[src/rtl/alu_sequencer.sv]
// Multi-cycle RV32I R/I-type ALU instruction sequencer: decode, execute, write-back.
// Optional ALU_SEQ_PERF_CNT_EN adds saturating retired/illegal counters.
module alu_sequencer #(
    parameter int unsigned XLEN  = 32,
    parameter int unsigned CNT_W = 16
) (
    input  logic            clk,
    input  logic            rst,
    input  logic            instr_valid,
    input  logic [31:0]     instr,
    output logic            instr_ready,
    output logic [4:0]      rs1_addr,
    output logic [4:0]      rs2_addr,
    output logic [4:0]      alu_op,
    output logic            alu_src_imm,
    output logic [XLEN-1:0] imm,
    input  logic [XLEN-1:0] alu_result,
    output logic            rd_we,
    output logic [4:0]      rd_addr,
    output logic [XLEN-1:0] rd_wdata,
    output logic            done,
    output logic            illegal
`ifdef ALU_SEQ_PERF_CNT_EN
    ,
    output logic [CNT_W-1:0] retired_cnt,
    output logic [CNT_W-1:0] illegal_cnt
`endif
);

    localparam logic [1:0] StIdle      = 2'd0;
    localparam logic [1:0] StDecode    = 2'd1;
    localparam logic [1:0] StExecute   = 2'd2;
    localparam logic [1:0] StWriteback = 2'd3;

    localparam logic [6:0] OpcR = 7'b0110011;
    localparam logic [6:0] OpcI = 7'b0010011;
    localparam logic [6:0] F7Base = 7'b0000000;
    localparam logic [6:0] F7Alt  = 7'b0100000;

    localparam logic [4:0] OpAdd  = 5'b00000;
    localparam logic [4:0] OpSub  = 5'b00001;
    localparam logic [4:0] OpAnd  = 5'b00010;
    localparam logic [4:0] OpOr   = 5'b00011;
    localparam logic [4:0] OpXor  = 5'b00100;
    localparam logic [4:0] OpSll  = 5'b00101;
    localparam logic [4:0] OpSrl  = 5'b00110;
    localparam logic [4:0] OpSra  = 5'b00111;
    localparam logic [4:0] OpSlt  = 5'b01000;
    localparam logic [4:0] OpSltu = 5'b01001;

    logic [1:0]      state_q, state_d;
    logic [31:0]     instr_q;
    logic [4:0]      alu_op_q;
    logic            alu_src_imm_q;
    logic [XLEN-1:0] imm_q;
    logic [XLEN-1:0] rd_wdata_q;
    logic            illegal_q;

    logic [6:0]      opcode;
    logic [2:0]      funct3;
    logic [6:0]      funct7;
    logic [4:0]      dec_op;
    logic            dec_src_imm;
    logic            dec_legal;
    logic [XLEN-1:0] dec_imm;

    assign opcode = instr_q[6:0];
    assign funct3 = instr_q[14:12];
    assign funct7 = instr_q[31:25];

    always_comb begin
        dec_op      = OpAdd;
        dec_src_imm = 1'b0;
        dec_legal   = 1'b0;
        dec_imm     = '0;
        if (opcode == OpcR) begin
            if (funct7 == F7Base) begin
                dec_legal = 1'b1;
                case (funct3)
                    3'b000:  dec_op = OpAdd;
                    3'b001:  dec_op = OpSll;
                    3'b010:  dec_op = OpSlt;
                    3'b011:  dec_op = OpSltu;
                    3'b100:  dec_op = OpXor;
                    3'b101:  dec_op = OpSrl;
                    3'b110:  dec_op = OpOr;
                    default: dec_op = OpAnd;
                endcase
            end else if (funct7 == F7Alt) begin
                if (funct3 == 3'b000) begin
                    dec_legal = 1'b1;
                    dec_op    = OpSub;
                end else if (funct3 == 3'b101) begin
                    dec_legal = 1'b1;
                    dec_op    = OpSra;
                end
            end
        end else if (opcode == OpcI) begin
            dec_src_imm = 1'b1;
            dec_imm     = {{(XLEN-12){instr_q[31]}}, instr_q[31:20]};
            case (funct3)
                3'b000: begin dec_legal = 1'b1; dec_op = OpAdd;  end
                3'b010: begin dec_legal = 1'b1; dec_op = OpSlt;  end
                3'b011: begin dec_legal = 1'b1; dec_op = OpSltu; end
                3'b100: begin dec_legal = 1'b1; dec_op = OpXor;  end
                3'b110: begin dec_legal = 1'b1; dec_op = OpOr;   end
                3'b111: begin dec_legal = 1'b1; dec_op = OpAnd;  end
                3'b001: begin
                    dec_legal = (funct7 == F7Base);
                    dec_op    = OpSll;
                end
                default: begin
                    dec_legal = (funct7 == F7Base) || (funct7 == F7Alt);
                    dec_op    = (funct7 == F7Alt) ? OpSra : OpSrl;
                end
            endcase
        end
        // Rejected instructions leave the ALU controls at a neutral value.
        if (!dec_legal) begin
            dec_op      = OpAdd;
            dec_src_imm = 1'b0;
            dec_imm     = '0;
        end
    end

    always_comb begin
        state_d = state_q;
        case (state_q)
            StIdle:      if (instr_valid) state_d = StDecode;
            StDecode:    state_d = dec_legal ? StExecute : StIdle;
            StExecute:   state_d = StWriteback;
            default:     state_d = StIdle;
        endcase
    end

    always_ff @(posedge clk) begin
        if (rst) begin
            state_q       <= StIdle;
            instr_q       <= '0;
            alu_op_q      <= '0;
            alu_src_imm_q <= 1'b0;
            imm_q         <= '0;
            rd_wdata_q    <= '0;
            illegal_q     <= 1'b0;
        end else begin
            state_q   <= state_d;
            illegal_q <= (state_q == StDecode) && !dec_legal;
            if (state_q == StIdle && instr_valid) begin
                instr_q <= instr;
            end
            if (state_q == StDecode) begin
                alu_op_q      <= dec_op;
                alu_src_imm_q <= dec_src_imm;
                imm_q         <= dec_imm;
            end
            if (state_q == StExecute) begin
                rd_wdata_q <= alu_result;
            end
        end
    end

    assign instr_ready = (state_q == StIdle) && !rst;
    assign rs1_addr    = instr_q[19:15];
    assign rs2_addr    = instr_q[24:20];
    assign rd_addr     = instr_q[11:7];
    assign alu_op      = alu_op_q;
    assign alu_src_imm = alu_src_imm_q;
    assign imm         = imm_q;
    assign rd_wdata    = rd_wdata_q;
    assign done        = (state_q == StWriteback);
    assign rd_we       = (state_q == StWriteback) && (instr_q[11:7] != 5'd0);
    assign illegal     = illegal_q;

`ifdef ALU_SEQ_PERF_CNT_EN
    logic [CNT_W-1:0] retired_cnt_q;
    logic [CNT_W-1:0] illegal_cnt_q;

    always_ff @(posedge clk) begin
        if (rst) begin
            retired_cnt_q <= '0;
            illegal_cnt_q <= '0;
        end else begin
            if (done && retired_cnt_q != {CNT_W{1'b1}}) begin
                retired_cnt_q <= retired_cnt_q + 1'b1;
            end
            if (illegal_q && illegal_cnt_q != {CNT_W{1'b1}}) begin
                illegal_cnt_q <= illegal_cnt_q + 1'b1;
            end
        end
    end

    assign retired_cnt = retired_cnt_q;
    assign illegal_cnt = illegal_cnt_q;
`endif

endmodule

[config.mk]
export PLATFORM = ihp-sg13g2
export DESIGN_NAME = alu_sequencer
export DESIGN_NICKNAME = d
export VERILOG_FILES = /design/src/rtl/alu_sequencer.sv
export SDC_FILE = /design/constraint.sdc
export NUM_CORES = 1
export LEC_CHECK = 0
export ABC_CLOCK_PERIOD_IN_PS = 2900
export BUFFER_PORTS_ARGS = -buffer_cell sg13g2_buf_2
export CORE_MARGIN = 22
export CORE_UTILIZATION = 50
export DETAILED_ROUTE_END_ITERATION = 10
export GPL_ROUTABILITY_DRIVEN = 0
export GPL_TIMING_DRIVEN = 1
export PLACE_DENSITY = 0.81
export SLEW_MARGIN = 20
export SYNTH_ARGS = -nofsm -noshare
export SYNTH_HDL_FRONTEND = slang
export SYNTH_SLANG_ARGS = --single-unit
[constraint.sdc]
create_clock -name clk -period 2.9 [get_ports clk]
set_input_delay 0.58 -clock clk [delete_from_list [all_inputs] [get_ports clk]]
set_output_delay 0.58 -clock clk [all_outputs]
set_load 0.02 [all_outputs]
# Word-level counts from Yosys, hierarchy flattened
# Index checks and enable logic that the tools add are counted.
# W data, S select, Z words.
# totals
ff_bits	105
wordCells	59
# classes
n_eq_ne	14
mux	26
reduce_logical	12
# op_table
op	count
$mux W32	3
$pmux W4 S7	2
$mux W5	3
$eq A7 B6 Y1 const B	2
$eq A3 B3 Y1 const B	4
$mux W1	10
$mux W3	3
$eq A7 B5 Y1 const B	1
$logic_not A7 Y1	1
$eq A3 B2 Y1 const B	2
$pmux W2 S3	1
$reduce_or A6 Y1	1
$reduce_bool A5 Y1	1
$eq A2 B2 Y1 const B	2
$logic_and A1 B1 Y1	4
$mux W2	2
$mux W4	1
$eq A3 B1 Y1 const B	1
$logic_not A3 Y1	1
$eq A2 B1 Y1 const B	1
$logic_not A1 Y1	2
$logic_not A2 Y1	1
$ne A2 B2 Y1 const B	1
$pmux W1 S2	1
$logic_or A1 B1 Y1	1

# Logic depth before layout (Yosys ltp)
# Gate-level depths: netlist (run 1).
# depth
ltp_word	8
depth_mapped	7
mapped_depth_nobuf	5

# Worst setup path after synthesis (run 1)
# No wires, ideal clock.
# synth_path
path_kind	input to output
startpoint	input port rst
endpoint	output port instr_ready
arrival_ns	1.036
t_required_ns	2.320
slack_ns	1.284
cell_stages	3
n_path_buf	2
cell_sequence	buf_1 buf_1 nor3_1
# synth_between
elab_chain_len	2
# synth_rtl
element	line	text
from (decl)	8	input logic rst,
$logic_not A1 Y1	162	assign instr_ready = (state_q == StIdle) && !rst;
$logic_and A1 B1 Y1	162	
to (decl)	11	output logic instr_ready,
# No other way between the ends.

# Final worst setup path (run 1)
# layout_path
startpoint	register instr_q[8]
endpoint	output port rd_we
# layout_between
elab_chain_len	2
# layout_rtl
element	line	text
from (decl)	52	logic [31:0] instr_q;
from (signal assigned)	149	instr_q <= instr;
$reduce_bool A5 Y1	171	assign rd_we = (state_q == StWriteback) && (instr_q[11:7] != 5'd0);
$logic_and A1 B1 Y1	171	
to (decl)	18	output logic rd_we,
# No other way between the ends.

==> parameters.txt, run 1 <==
Parameter                              Value

Finish
  Layout area overhead ... 31.4%
  Most common library cell in the layout ignoring fill and taps ... buf_2
  Layout cell share with drive strength beyond 1 ... 25.6%
  Non-filler instance count after layout ... approximately 690
  Layout Utilization ... between 60% and 70%
  Leading cell types in the layout, fill and taps excluded ... buf_2, nand2_1, dfrbpq_1, tiehi, a21oi_1
  Antenna diode count ... 0
  NumNets Final ... roughly 750
  Final instance area ... ~9400 um2

Clock tree
  Number of buffers created by CTS ... 17
  Clock Latency Late Sink ... approximately 0.33 ns
  Count of buffers added by post-CTS timing repair for setup ... 0
  CTS tree ... built
  Post-cts hold buffer count ... 0
  Root Buffer ... buf_4
  Sinks on the clock net ... 84
  CTS-repair resized insts ... 0
  Worst-case clock buffer depth ... 2
  Register clock-pin slew on the reported worst setup and hold paths ... 0.03 ns
  Number of levels the H-tree was split into ... 4

Min path
  Worst min-delay path category ... flop to flop

Placement
  Area of placed instances ... ~8900 um2
  Port bufs ... 154
  Placed Cells ... around 660
  Pre-CTS WS ... 1.32 ns
  Placed wire-length estimate ... ~13000 um

Timing
  Worst-case clock skew ... approximately 0.0026 ns
  Share of the cycle needed by the critical path after routing ... 53.4%
  Setup TNS after final layout ... 0 ns
  Setup repair after global routing missed its margin ... false
  Final Hold Violating Endpoints ... 0
  Transition time of the tightest slew-check pin ... around 0.23 ns
  Final-report setup violation count ... 0
  Minimum hold slack ... 0.298 ns
  Worst slew margin ... between 90% and 100%
  Min Clock Period, post-route ... roughly 1.5 ns
  Max Freq ... about 650 MHz
  Pins over their fanout limit ... 1
  Worst setup margin ... between 1 and 1.5 ns
  Total count of max-transition violations in the final report ... 0

Detailed routing
  WL final ... between 15000 and 20000 um
  Number of violations reported at the end of detailed-routing iteration 0 ... roughly 130
  Post-detailed-route wirelength per cell ... between 20 and 25 um
  Number of search-and-repair iterations in the first detailed-routing pass ... 4
  Antenna violation net count after detailed routing ... 0
  Via count of the routed design ... approximately 3.4k
  Post-route DRC ... 0
  Vias per inst ... about 5

Global route
  Largest net degree at the start of global routing ... 17
  Number of antenna violations at the first check in global routing ... 0
  Vias in the first global route ... around 3.6k
  Total routing usage reported by global routing ... 7.95%
  Overflow after GRT ... 0
  Wire length of the first global-routing pass ... between 20000 and 25000 um

Die
  Die ar. ... ~27000 um2
  Overall die height ... about 160 um
  Core region area ... approximately 14000 um2
  Effective utilization at floorplan ... about half
  IO Pins ... ~160
  Die Span X ... between 150 and 200 um
  FP Rows ... 31
  Tapcells ... 0

Worst setup path
  Cell chain of the critical path ... nor4_1 > nand2b_1 > and2_1 > buf_2
  Number of buffers and inverters on the critical path ... 1
  Slowest library cell on the worst path ... dfrbpq_1
  Critical path start-end classification ... flop to output port
  Worst EP arrival ... about 0.97 ns
  Startpoint type of the worst setup path ... flop
  Required time reported for the critical path endpoint ... roughly 2.3 ns
  Slowest cell delay on critical path ... approximately 0.19 ns
  Type of destination of the critical path ... output port
  Worst path top cell family by delay ... simple AND/OR/NAND/NOR gates
  Critical path fanouts, max ... 3

Pwr
  Static leakage ... between 300 and 400 nW
  Power density cells ... 265 nW/um2
  Pwr Total ... roughly 2.5 mW
  Peak supply drop ... 4.92 mV

Run status
  Violations in the final reports ... max-fanout violations
  Outcome ... finished, violations left

Synthesis
  Synth Warn # ... 1
  Cell variety after synth ... 28
  Top cells by area in the synthesized netlist ... dfrbpq_1, nand2_1, a21oi_1
  Synthesized flop and latch total ... 84
  Synth top area share ... between 50% and 60%
  Post-synthesis cell type with the largest combined area ... dfrbpq_1
  Mean cell area of the mapped netlist ... about 16 um2
  Post-Syn Area ... 7130 um2
  Sequential share of the synthesized area ... between 50% and 60%
  Count of mapped cells out of synthesis ... about 450

Job
  Max-Cap Viols ... 0
registers in the layout, indices dropped and copies added (netlist names):
name         count
illegal          1
alu_op           4
instr_q         32
state_q          2
imm             12
alu_src_imm      1
rd_wdata        32
cell families (layout without fill, tap and decap cells):
family | count (synthesis) | in the layout | share of synthesized area, %
flops | 84 | 84 | 57.7
other cells | 2 | 85 | 0.204
simple gates | 198 | 198 | 22.1
xor+xnor | 1 | 1 | 0.204
compound gates | 96 | 96 | 12.4
buf+inv | 71 | 227 | 7.40
metal layers:
layer / up-vias / wire [um] / track usage (%)
Metal2: 1525 / 8980 / 20.6
Metal4: 0 / 141 / 0
Metal5: - / 0 / 0
Metal1: 1897 / - / -
Metal3: 22 / 6850 / 12.2
path summary, 6_finish.rpt:
check / to / cells past startpoint / from / slack (ns)
worst max-delay path: rd_we / 4 / instr_q[8] / 1.35
worst min-delay path: alu_op[2] / 2 / alu_op[2] / 0.30
worst max register to register: imm[9] / 6 / instr_q[25] / 1.58
worst min register to register: alu_op[2] / 2 / alu_op[2] / 0.30
power by group:
part	internal, mW	switching, mW	total [mW]
Clock	0.428	0.305	0.733
Sequential	1.60	0.0134	1.61
Combinational	0.0542	0.0848	0.139
Total	2.08	0.403	2.48
cell usage after synthesis (all sizes together):
cell type / n
a21oi: 82
a221oi: 1
a22oi: 2
and2: 5
buf: 66
dfrbpq: 84
inv: 5
nand2: 145
nand2b: 6
nand3: 16
nand3b: 3
nand4: 2
nor2: 8
nor2b: 3
nor3: 5
nor4: 4
o21ai: 11
or2: 1
tiehi: 1
tielo: 1
xnor2: 1
worst register-to-register path: stages (launching register included):
cell and delay, ns:
dfrbpq_1 0.21, nor4_2 0.24, nand3_1 0.20, nand2_2 0.13, buf_1 0.20, nand3_1 0.12, a21oi_1 0.10
layout make-up:
class / count / area (um2)
clock buffer: 17 / 392
tie: 85 / 617
fill: 726 / 4580
clock inverter: 12 / 65.3
timing repair buffer: 193 / 1680
sequential: 84 / 4120
multi-input combinational: 295 / 2470
inverter: 5 / 27.2
Note: power is estimated with default switching activity, not from simulation.
==> inputs of run 2 (changes only) <==
- ABC_CLOCK_PERIOD_IN_PS: 2900 -> 1600
- clock period: 2.9 -> 1.6 ns (I/O delays scaled with it)
==> run 2 against run 1 <==
Against the previous run:
- die area stayed put
- the run still ends with max-fanout violations unresolved
- critical endpoint unchanged
- worst setup slack got worse by 1.0 ns
- largest cell class unchanged
- clock-buffer cell count is the same
- final area hardly changed
- critical path type unchanged
==> parameters.txt, run 2 (same netlist as run 1, synthesis figures left out) <==
Parameter                              Value

Run status
  Outcome ... finished, violations left
  Violations in the final reports ... max-fanout violations

Clock tree
  Sinks on the clock net ... 84
  Count of buffers added by post-CTS timing repair for setup ... 0
  Number of buffers created by CTS ... 17
  Worst-case clock buffer depth ... 2
  CTS-repair resized insts ... 0
  Register clock-pin slew on the reported worst setup and hold paths ... 0.03 ns
  Root Buffer ... buf_4
  Clock Latency Late Sink ... ~0.34 ns
  Post-cts hold buffer count ... 0
  Number of levels the H-tree was split into ... 4
  CTS tree ... built

Timing
  Transition time of the tightest slew-check pin ... 0.299 ns
  Max Freq ... ~770 MHz
  Min Clock Period, post-route ... 1.30 ns
  Pins over their fanout limit ... 1
  Worst slew margin ... between 80 and 90%
  Share of the cycle needed by the critical path after routing ... between 80 and 90%
  Worst-case clock skew ... about 0.0038 ns
  Total count of max-transition violations in the final report ... 0
  Final Hold Violating Endpoints ... 0
  Worst setup margin ... just over 0.3 ns
  Setup repair after global routing missed its margin ... false
  Setup TNS after final layout ... 0 ns
  Final-report setup violation count ... 0

Die
  Die Span X ... 163 um
  Die ar. ... 26700 um2
  IO Pins ... approximately 160
  Overall die height ... ~160 um
  Effective utilization at floorplan ... about half
  FP Rows ... 31
  Tapcells ... 0
  Core region area ... 13900 um2

Worst setup path
  Type of destination of the critical path ... output port
  Depth of the worst register-to-register path ... 6
  Critical path fanouts, max ... 3
  Startpoint type of the worst setup path ... flop
  Startpoint of the most critical register-to-register path ... instr_q[26]
  Critical path start-end classification ... flop to output port
  R2r setup slk ... about 0.30 ns
  Required time reported for the critical path endpoint ... approximately 1.3 ns
  End of the worst register-to-register path ... imm[6]
  Worst EP arrival ... 0.98 ns

Finish
  Layout cell share with drive strength beyond 1 ... roughly 26%
  Most common library cell in the layout ignoring fill and taps ... buf_2
  Antenna diode count ... 0
  NumNets Final ... 748
  Layout area overhead ... 31.5%
  Layout Utilization ... about two thirds
  Leading cell types in the layout, fill and taps excluded ... buf_2, nand2_1, dfrbpq_1, tiehi, a21oi_1

Job
  Max-Cap Viols ... 0

Min path
  Worst hold stages ... 3
  Hold path startpoint ... alu_result[17]
  Worst min-delay path category ... primary input to flop
  Worst min-delay path endpoint ... rd_wdata[17]

Detailed routing
  Top metal layer carrying routed signals ... Metal5
  Detailed-routing wirelength on Metal2 ... around 9200 um
  Post-route DRC ... 0
  Metal4 routed wirelength ... just over 400 um
  Via count of the routed design ... 3596
  Metal3 Wirelength ... around 7200 um
  Vias per inst ... 5.20
  Number of search-and-repair iterations in the first detailed-routing pass ... 4
  WL final ... approximately 17000 um
  Post-detailed-route wirelength per cell ... 24.4 um
  Antenna violation net count after detailed routing ... 0
  Number of violations reported at the end of detailed-routing iteration 0 ... 141

Pwr
  Int Pwr ... between 3 and 4 mW
  Switching share of power ... between 10% and 20%
  Static leakage ... about 340 nW
  Peak supply drop ... 23.3 mV
  Combinational fraction of design power ... 5.7%
  Part of the total power dissipated in sequential elements ... around 65%
  Clock group share of total power ... between 20% and 30%
  Pwr Total ... 4.50 mW
  Switching component of the power ... between 0.7 and 0.8 mW
  Power density cells ... 480 nW/um2

Placement
  Placed wire-length estimate ... about 14000 um
  Pre-CTS WS ... 0.345 ns
  Port bufs ... roughly 150

Global route
  Total routing usage reported by global routing ... between 8 and 9%
  Number of antenna violations at the first check in global routing ... 0
  Wire length of the first global-routing pass ... approximately 25000 um
  Largest net degree at the start of global routing ... 17
  Vias in the first global route ... 3641
  Overflow after GRT ... 0
[run 2: metal layers]
layer | GRT usage (%) | up-vias
Metal4 | 0.380 | 2
Metal2 | 21.8 | 1615
Metal5 | 0 | -
Metal1 | - | 1906
Metal3 | 12.8 | 73
[run 2: power by group through the flow]
| stage | Sequential, mW | Combinational [mW] | Clock (mW) |
|---|---|---|---|
| final | 2.92 | 0.256 | 1.32 |
| after global routing | 2.92 | 0.285 | 1.43 |
| after CTS | 2.92 | 0.251 | 1.35 |
| after detailed placement | 2.95 | 0.251 | 0 |
| after global placement | 2.95 | 0.241 | 0 |
| after floorplan | 2.94 | 0.151 | 0 |
[run 2: worst max-delay path by stage]
stage | cells after the start | slack, ns | from | end
after floorplan | 3 | 0.50 | rst | instr_ready
after global placement | 6 | 0.45 | instr_q[26] | imm[5]
after detailed placement | 6 | 0.35 | instr_q[26] | imm[6]
after CTS | 4 | 0.28 | instr_q[8] | rd_we
after global routing | 6 | 0.19 | instr_q[26] | imm[6]
final | 4 | 0.30 | instr_q[8] | rd_we
[run 2: cell type report]
class                   instances  area [um2]
tie cells                      85         617
clock inverters                12        65.3
flip-flops and latches         84        4120
inverters                       5        27.2
clock buffers                  17         392
multi-input cells             295        2470
fillers                       691        4580
repair buffers                193        1680
[run 2: critical path: stages (launching register included)]
cell and delay (ns):
dfrbpq_1 0.19, nor4_1 0.18, nand2b_1 0.09, and2_1 0.08
buf_2 0.10
[run 2: stage by stage]
stage	instance area, um2	std cells	hold WS, ns
2_1_floorplan	7730	535	0.276
3_3_place_gp	8920	662	0.285
3_5_place_dp	8920	662	0.289
4_1_cts	9370	691	0.142
5_1_grt	9370	691	0.117
6_report	9370	691	0.152
==> inputs of run 3 (changes only) <==
- ABC_AREA: default -> 1
- ABC_CLOCK_PERIOD_IN_PS: 1600 -> 1300
- clock period: 1.6 -> 1.3 ns (I/O delays scaled with it)
==> run 3 against run 2 <==
Against the previous run:
- the flow still finishes with violations (max-fanout violations)
- global-route usage down 0.59 points
- critical path depth is 1 lower
- sequential share of layout area is 1.1 points lower
- power grew 25%
- largest cell class unchanged
==> parameters.txt, run 3 <==
Parameter                              Value

Finish
  Layout Utilization ... roughly 69%
  Leading cell types in the layout, fill and taps excluded ... buf_2, inv_1, dfrbpq_1, tiehi, a21oi_1
  Final instance area ... a little under 10000 um2
  Non-filler instance count after layout ... between 700 and 800
  Most common library cell in the layout ignoring fill and taps ... buf_2
  Antenna diode count ... 0
  Layout area overhead ... 33.7%
  Layout cell share with drive strength beyond 1 ... 29.2%
  NumNets Final ... around 770

Timing
  Total count of max-transition violations in the final report ... 0
  Min Clock Period, post-route ... around 1.2 ns
  Minimum hold slack ... 0.0776 ns
  Final-report setup violation count ... 0
  Share of the cycle needed by the critical path after routing ... a little over 90%
  Worst slew margin ... 91.0%
  Max Freq ... 823 MHz
  Setup repair after global routing missed its margin ... false
  Setup TNS after final layout ... 0 ns
  Transition time of the tightest slew-check pin ... roughly 0.23 ns
  Pins over their fanout limit ... 1
  Final Hold Violating Endpoints ... 0
  Worst-case clock skew ... roughly 0.0029 ns

Worst setup path
  Crit path from ... imm[30]
  Worst EP arrival ... about 0.95 ns
  Required time reported for the critical path endpoint ... approximately 1.0 ns
  Critical path capture point ... imm[26]
  R2r setup slk ... between 0.08 and 0.09 ns
  End of the worst register-to-register path ... alu_op[0]
  Startpoint type of the worst setup path ... flop
  Critical path start-end classification ... flop to output port
  Critical path fanouts, max ... 8
  Type of destination of the critical path ... output port
  Startpoint of the most critical register-to-register path ... instr_q[4]
  Depth of the worst register-to-register path ... 9

Placement
  Area of placed instances ... ~9100 um2
  Placed wire-length estimate ... 13000 um
  Port bufs ... around 150
  Placed Cells ... 686

Clock tree
  CTS tree ... built
  Number of levels the H-tree was split into ... 4
  Root Buffer ... buf_4
  Sinks on the clock net ... 84
  Worst-case clock buffer depth ... 2
  Post-cts hold buffer count ... 0
  Register clock-pin slew on the reported worst setup and hold paths ... approximately 0.03 ns
  Clock Latency Late Sink ... approximately 0.33 ns
  Number of buffers created by CTS ... 17

Synthesis
  Top cells by area in the synthesized netlist ... dfrbpq_1, a21oi_1, o21ai_1
  Mean cell area of the mapped netlist ... between 15 and 20 um2
  Synthesized flop and latch total ... 84
  Sequential share of the synthesized area ... roughly 57%
  Count of mapped cells out of synthesis ... between 400 and 500
  Synth top area share ... about 57%
  Cell variety after synth ... 21
  Most instantiated cells after synthesis ... dfrbpq_1, a21oi_1, inv_1, o21ai_1, buf_1
  Post-synthesis cell type with the largest combined area ... dfrbpq_1
  Post-Syn Area ... just over 7000 um2
  Ys flop type ... dfrbpq_1
  Synth Warn # ... 1
  Library cell with the highest instance count after synthesis ... dfrbpq_1

Min path
  Worst min-delay path category ... primary input to flop

Die
  Core region area ... 14000 um2
  IO Pins ... around 160
  Overall die height ... roughly 160 um
  Die Span X ... between 150 and 200 um
  FP Rows ... 31
  Tapcells ... 0
  Effective utilization at floorplan ... between 50% and 60%
  Die ar. ... ~27000 um2

Detailed routing
  Post-detailed-route wirelength per cell ... roughly 22 um
  Metal3 Wirelength ... about 7000 um
  Number of violations reported at the end of detailed-routing iteration 0 ... 135
  Vias per inst ... roughly 4.8
  Via count of the routed design ... approximately 3.5k
  Post-route DRC ... 0
  Number of search-and-repair iterations in the first detailed-routing pass ... 4
  WL final ... about 16000 um
  Metal4 routed wirelength ... about 250 um
  Antenna violation net count after detailed routing ... 0
  Detailed-routing wirelength on Metal2 ... about 8400 um

Run status
  Outcome ... finished, violations left
  Violations in the final reports ... max-fanout violations

Global route
  Number of antenna violations at the first check in global routing ... 0
  Layer with the highest usage ... Metal2
  Overflow after GRT ... 0
  Largest net degree at the start of global routing ... 17
  Wire length of the first global-routing pass ... between 20000 and 25000 um
  Total routing usage reported by global routing ... roughly 8%
  Global routing usage on Metal2 ... between 10% and 20%
  Metal4 Track Usage GR ... 0%
  Global routing usage on Metal3 ... between 10% and 20%
  Vias in the first global route ... 3617

Pwr
  Peak supply drop ... between 6 and 7 mV
  Power density cells ... around 600 nW/um2
  Static leakage ... 330 nW

Job
  Max-Cap Viols ... 0
## run 3: cell types whose count changed in the layout (fill, tap and decap cells not counted), sizes merged, moves of 4 or more
cell,change
inv,+69
and2,-5
nand2b,-4
o21ai,+55
nor2,+22
nand3,-10
nand2,-99
a21oi,+4
buf,+8
## run 3: where the power goes
part	internal [mW]	switching [mW]	total (mW)
Combinational	0.141	0.218	0.359
Clock	0.955	0.673	1.63
Sequential	3.59	0.0287	3.62
## run 3: through the flow
stage / worst slack, ns / power [mW]
final: 0.0852 / 5.61
after floorplan: 0.236 / 3.86
after CTS: 0.0137 / 5.65
after detailed placement: 0.0490 / 4.01
after global routing: 0.00242 / 5.80
after global placement: 0.127 / 4.00
## run 3: kinds of logic after synthesis
| logic type | synth area share (%) |
|---|---|
| AOI/OAI and AO/OA | 20.0 |
| buffers and inverters | 12.1 |
| and+or+nand+nor | 10.3 |
| DFF | 57.2 |
| other | 0.202 |
| xor gates and xnor gates | 0.202 |
## run 3: repair_timing
action                     4_1_cts  5_1_grt
setup buffers                    0        1
resized for setup                2        7
pin swaps                        0        2
setup endpoints to repair        9       17
cloned                           0        0
## run 3: layout make-up
| class | instances | area [um2] |
|---|---|---|
| fillers | 700 | 4380 |
| repair buffers | 201 | 1830 |
| clock inverters | 12 | 65.3 |
| inverters | 74 | 403 |
| clock buffers | 17 | 392 |
| flip-flops and latches | 84 | 4120 |
| multi-input cells | 243 | 2200 |
| tie cells | 85 | 617 |
## run 3: worst min-delay path by stage
stage                             start           to  cells after the start  slack [ns]
after global placement      instr_q[17]  instr_q[17]                      2        0.28
final                               rst      illegal                      2        0.08
after global routing      alu_result[6]  rd_wdata[6]                      3        0.06
after detailed placement    instr_q[15]  instr_q[15]                      2        0.28
after CTS                           rst      illegal                      2        0.07
after floorplan             instr_q[15]  instr_q[15]                      2        0.26
## run 3: per-layer routing
layer | vias to the layer above | share of wire (%)
Metal4 | 0 | 1.6
Metal5 | - | 0
Metal2 | 1486 | 54
Metal1 | 1922 | -
Metal3 | 59 | 45
## run 3: worst max-delay path, stage by stage, from the launching register on
cell and delay (ns):
dfrbpq_1 0.25, buf_4 0.15, buf_2 0.11, buf_2 0.12
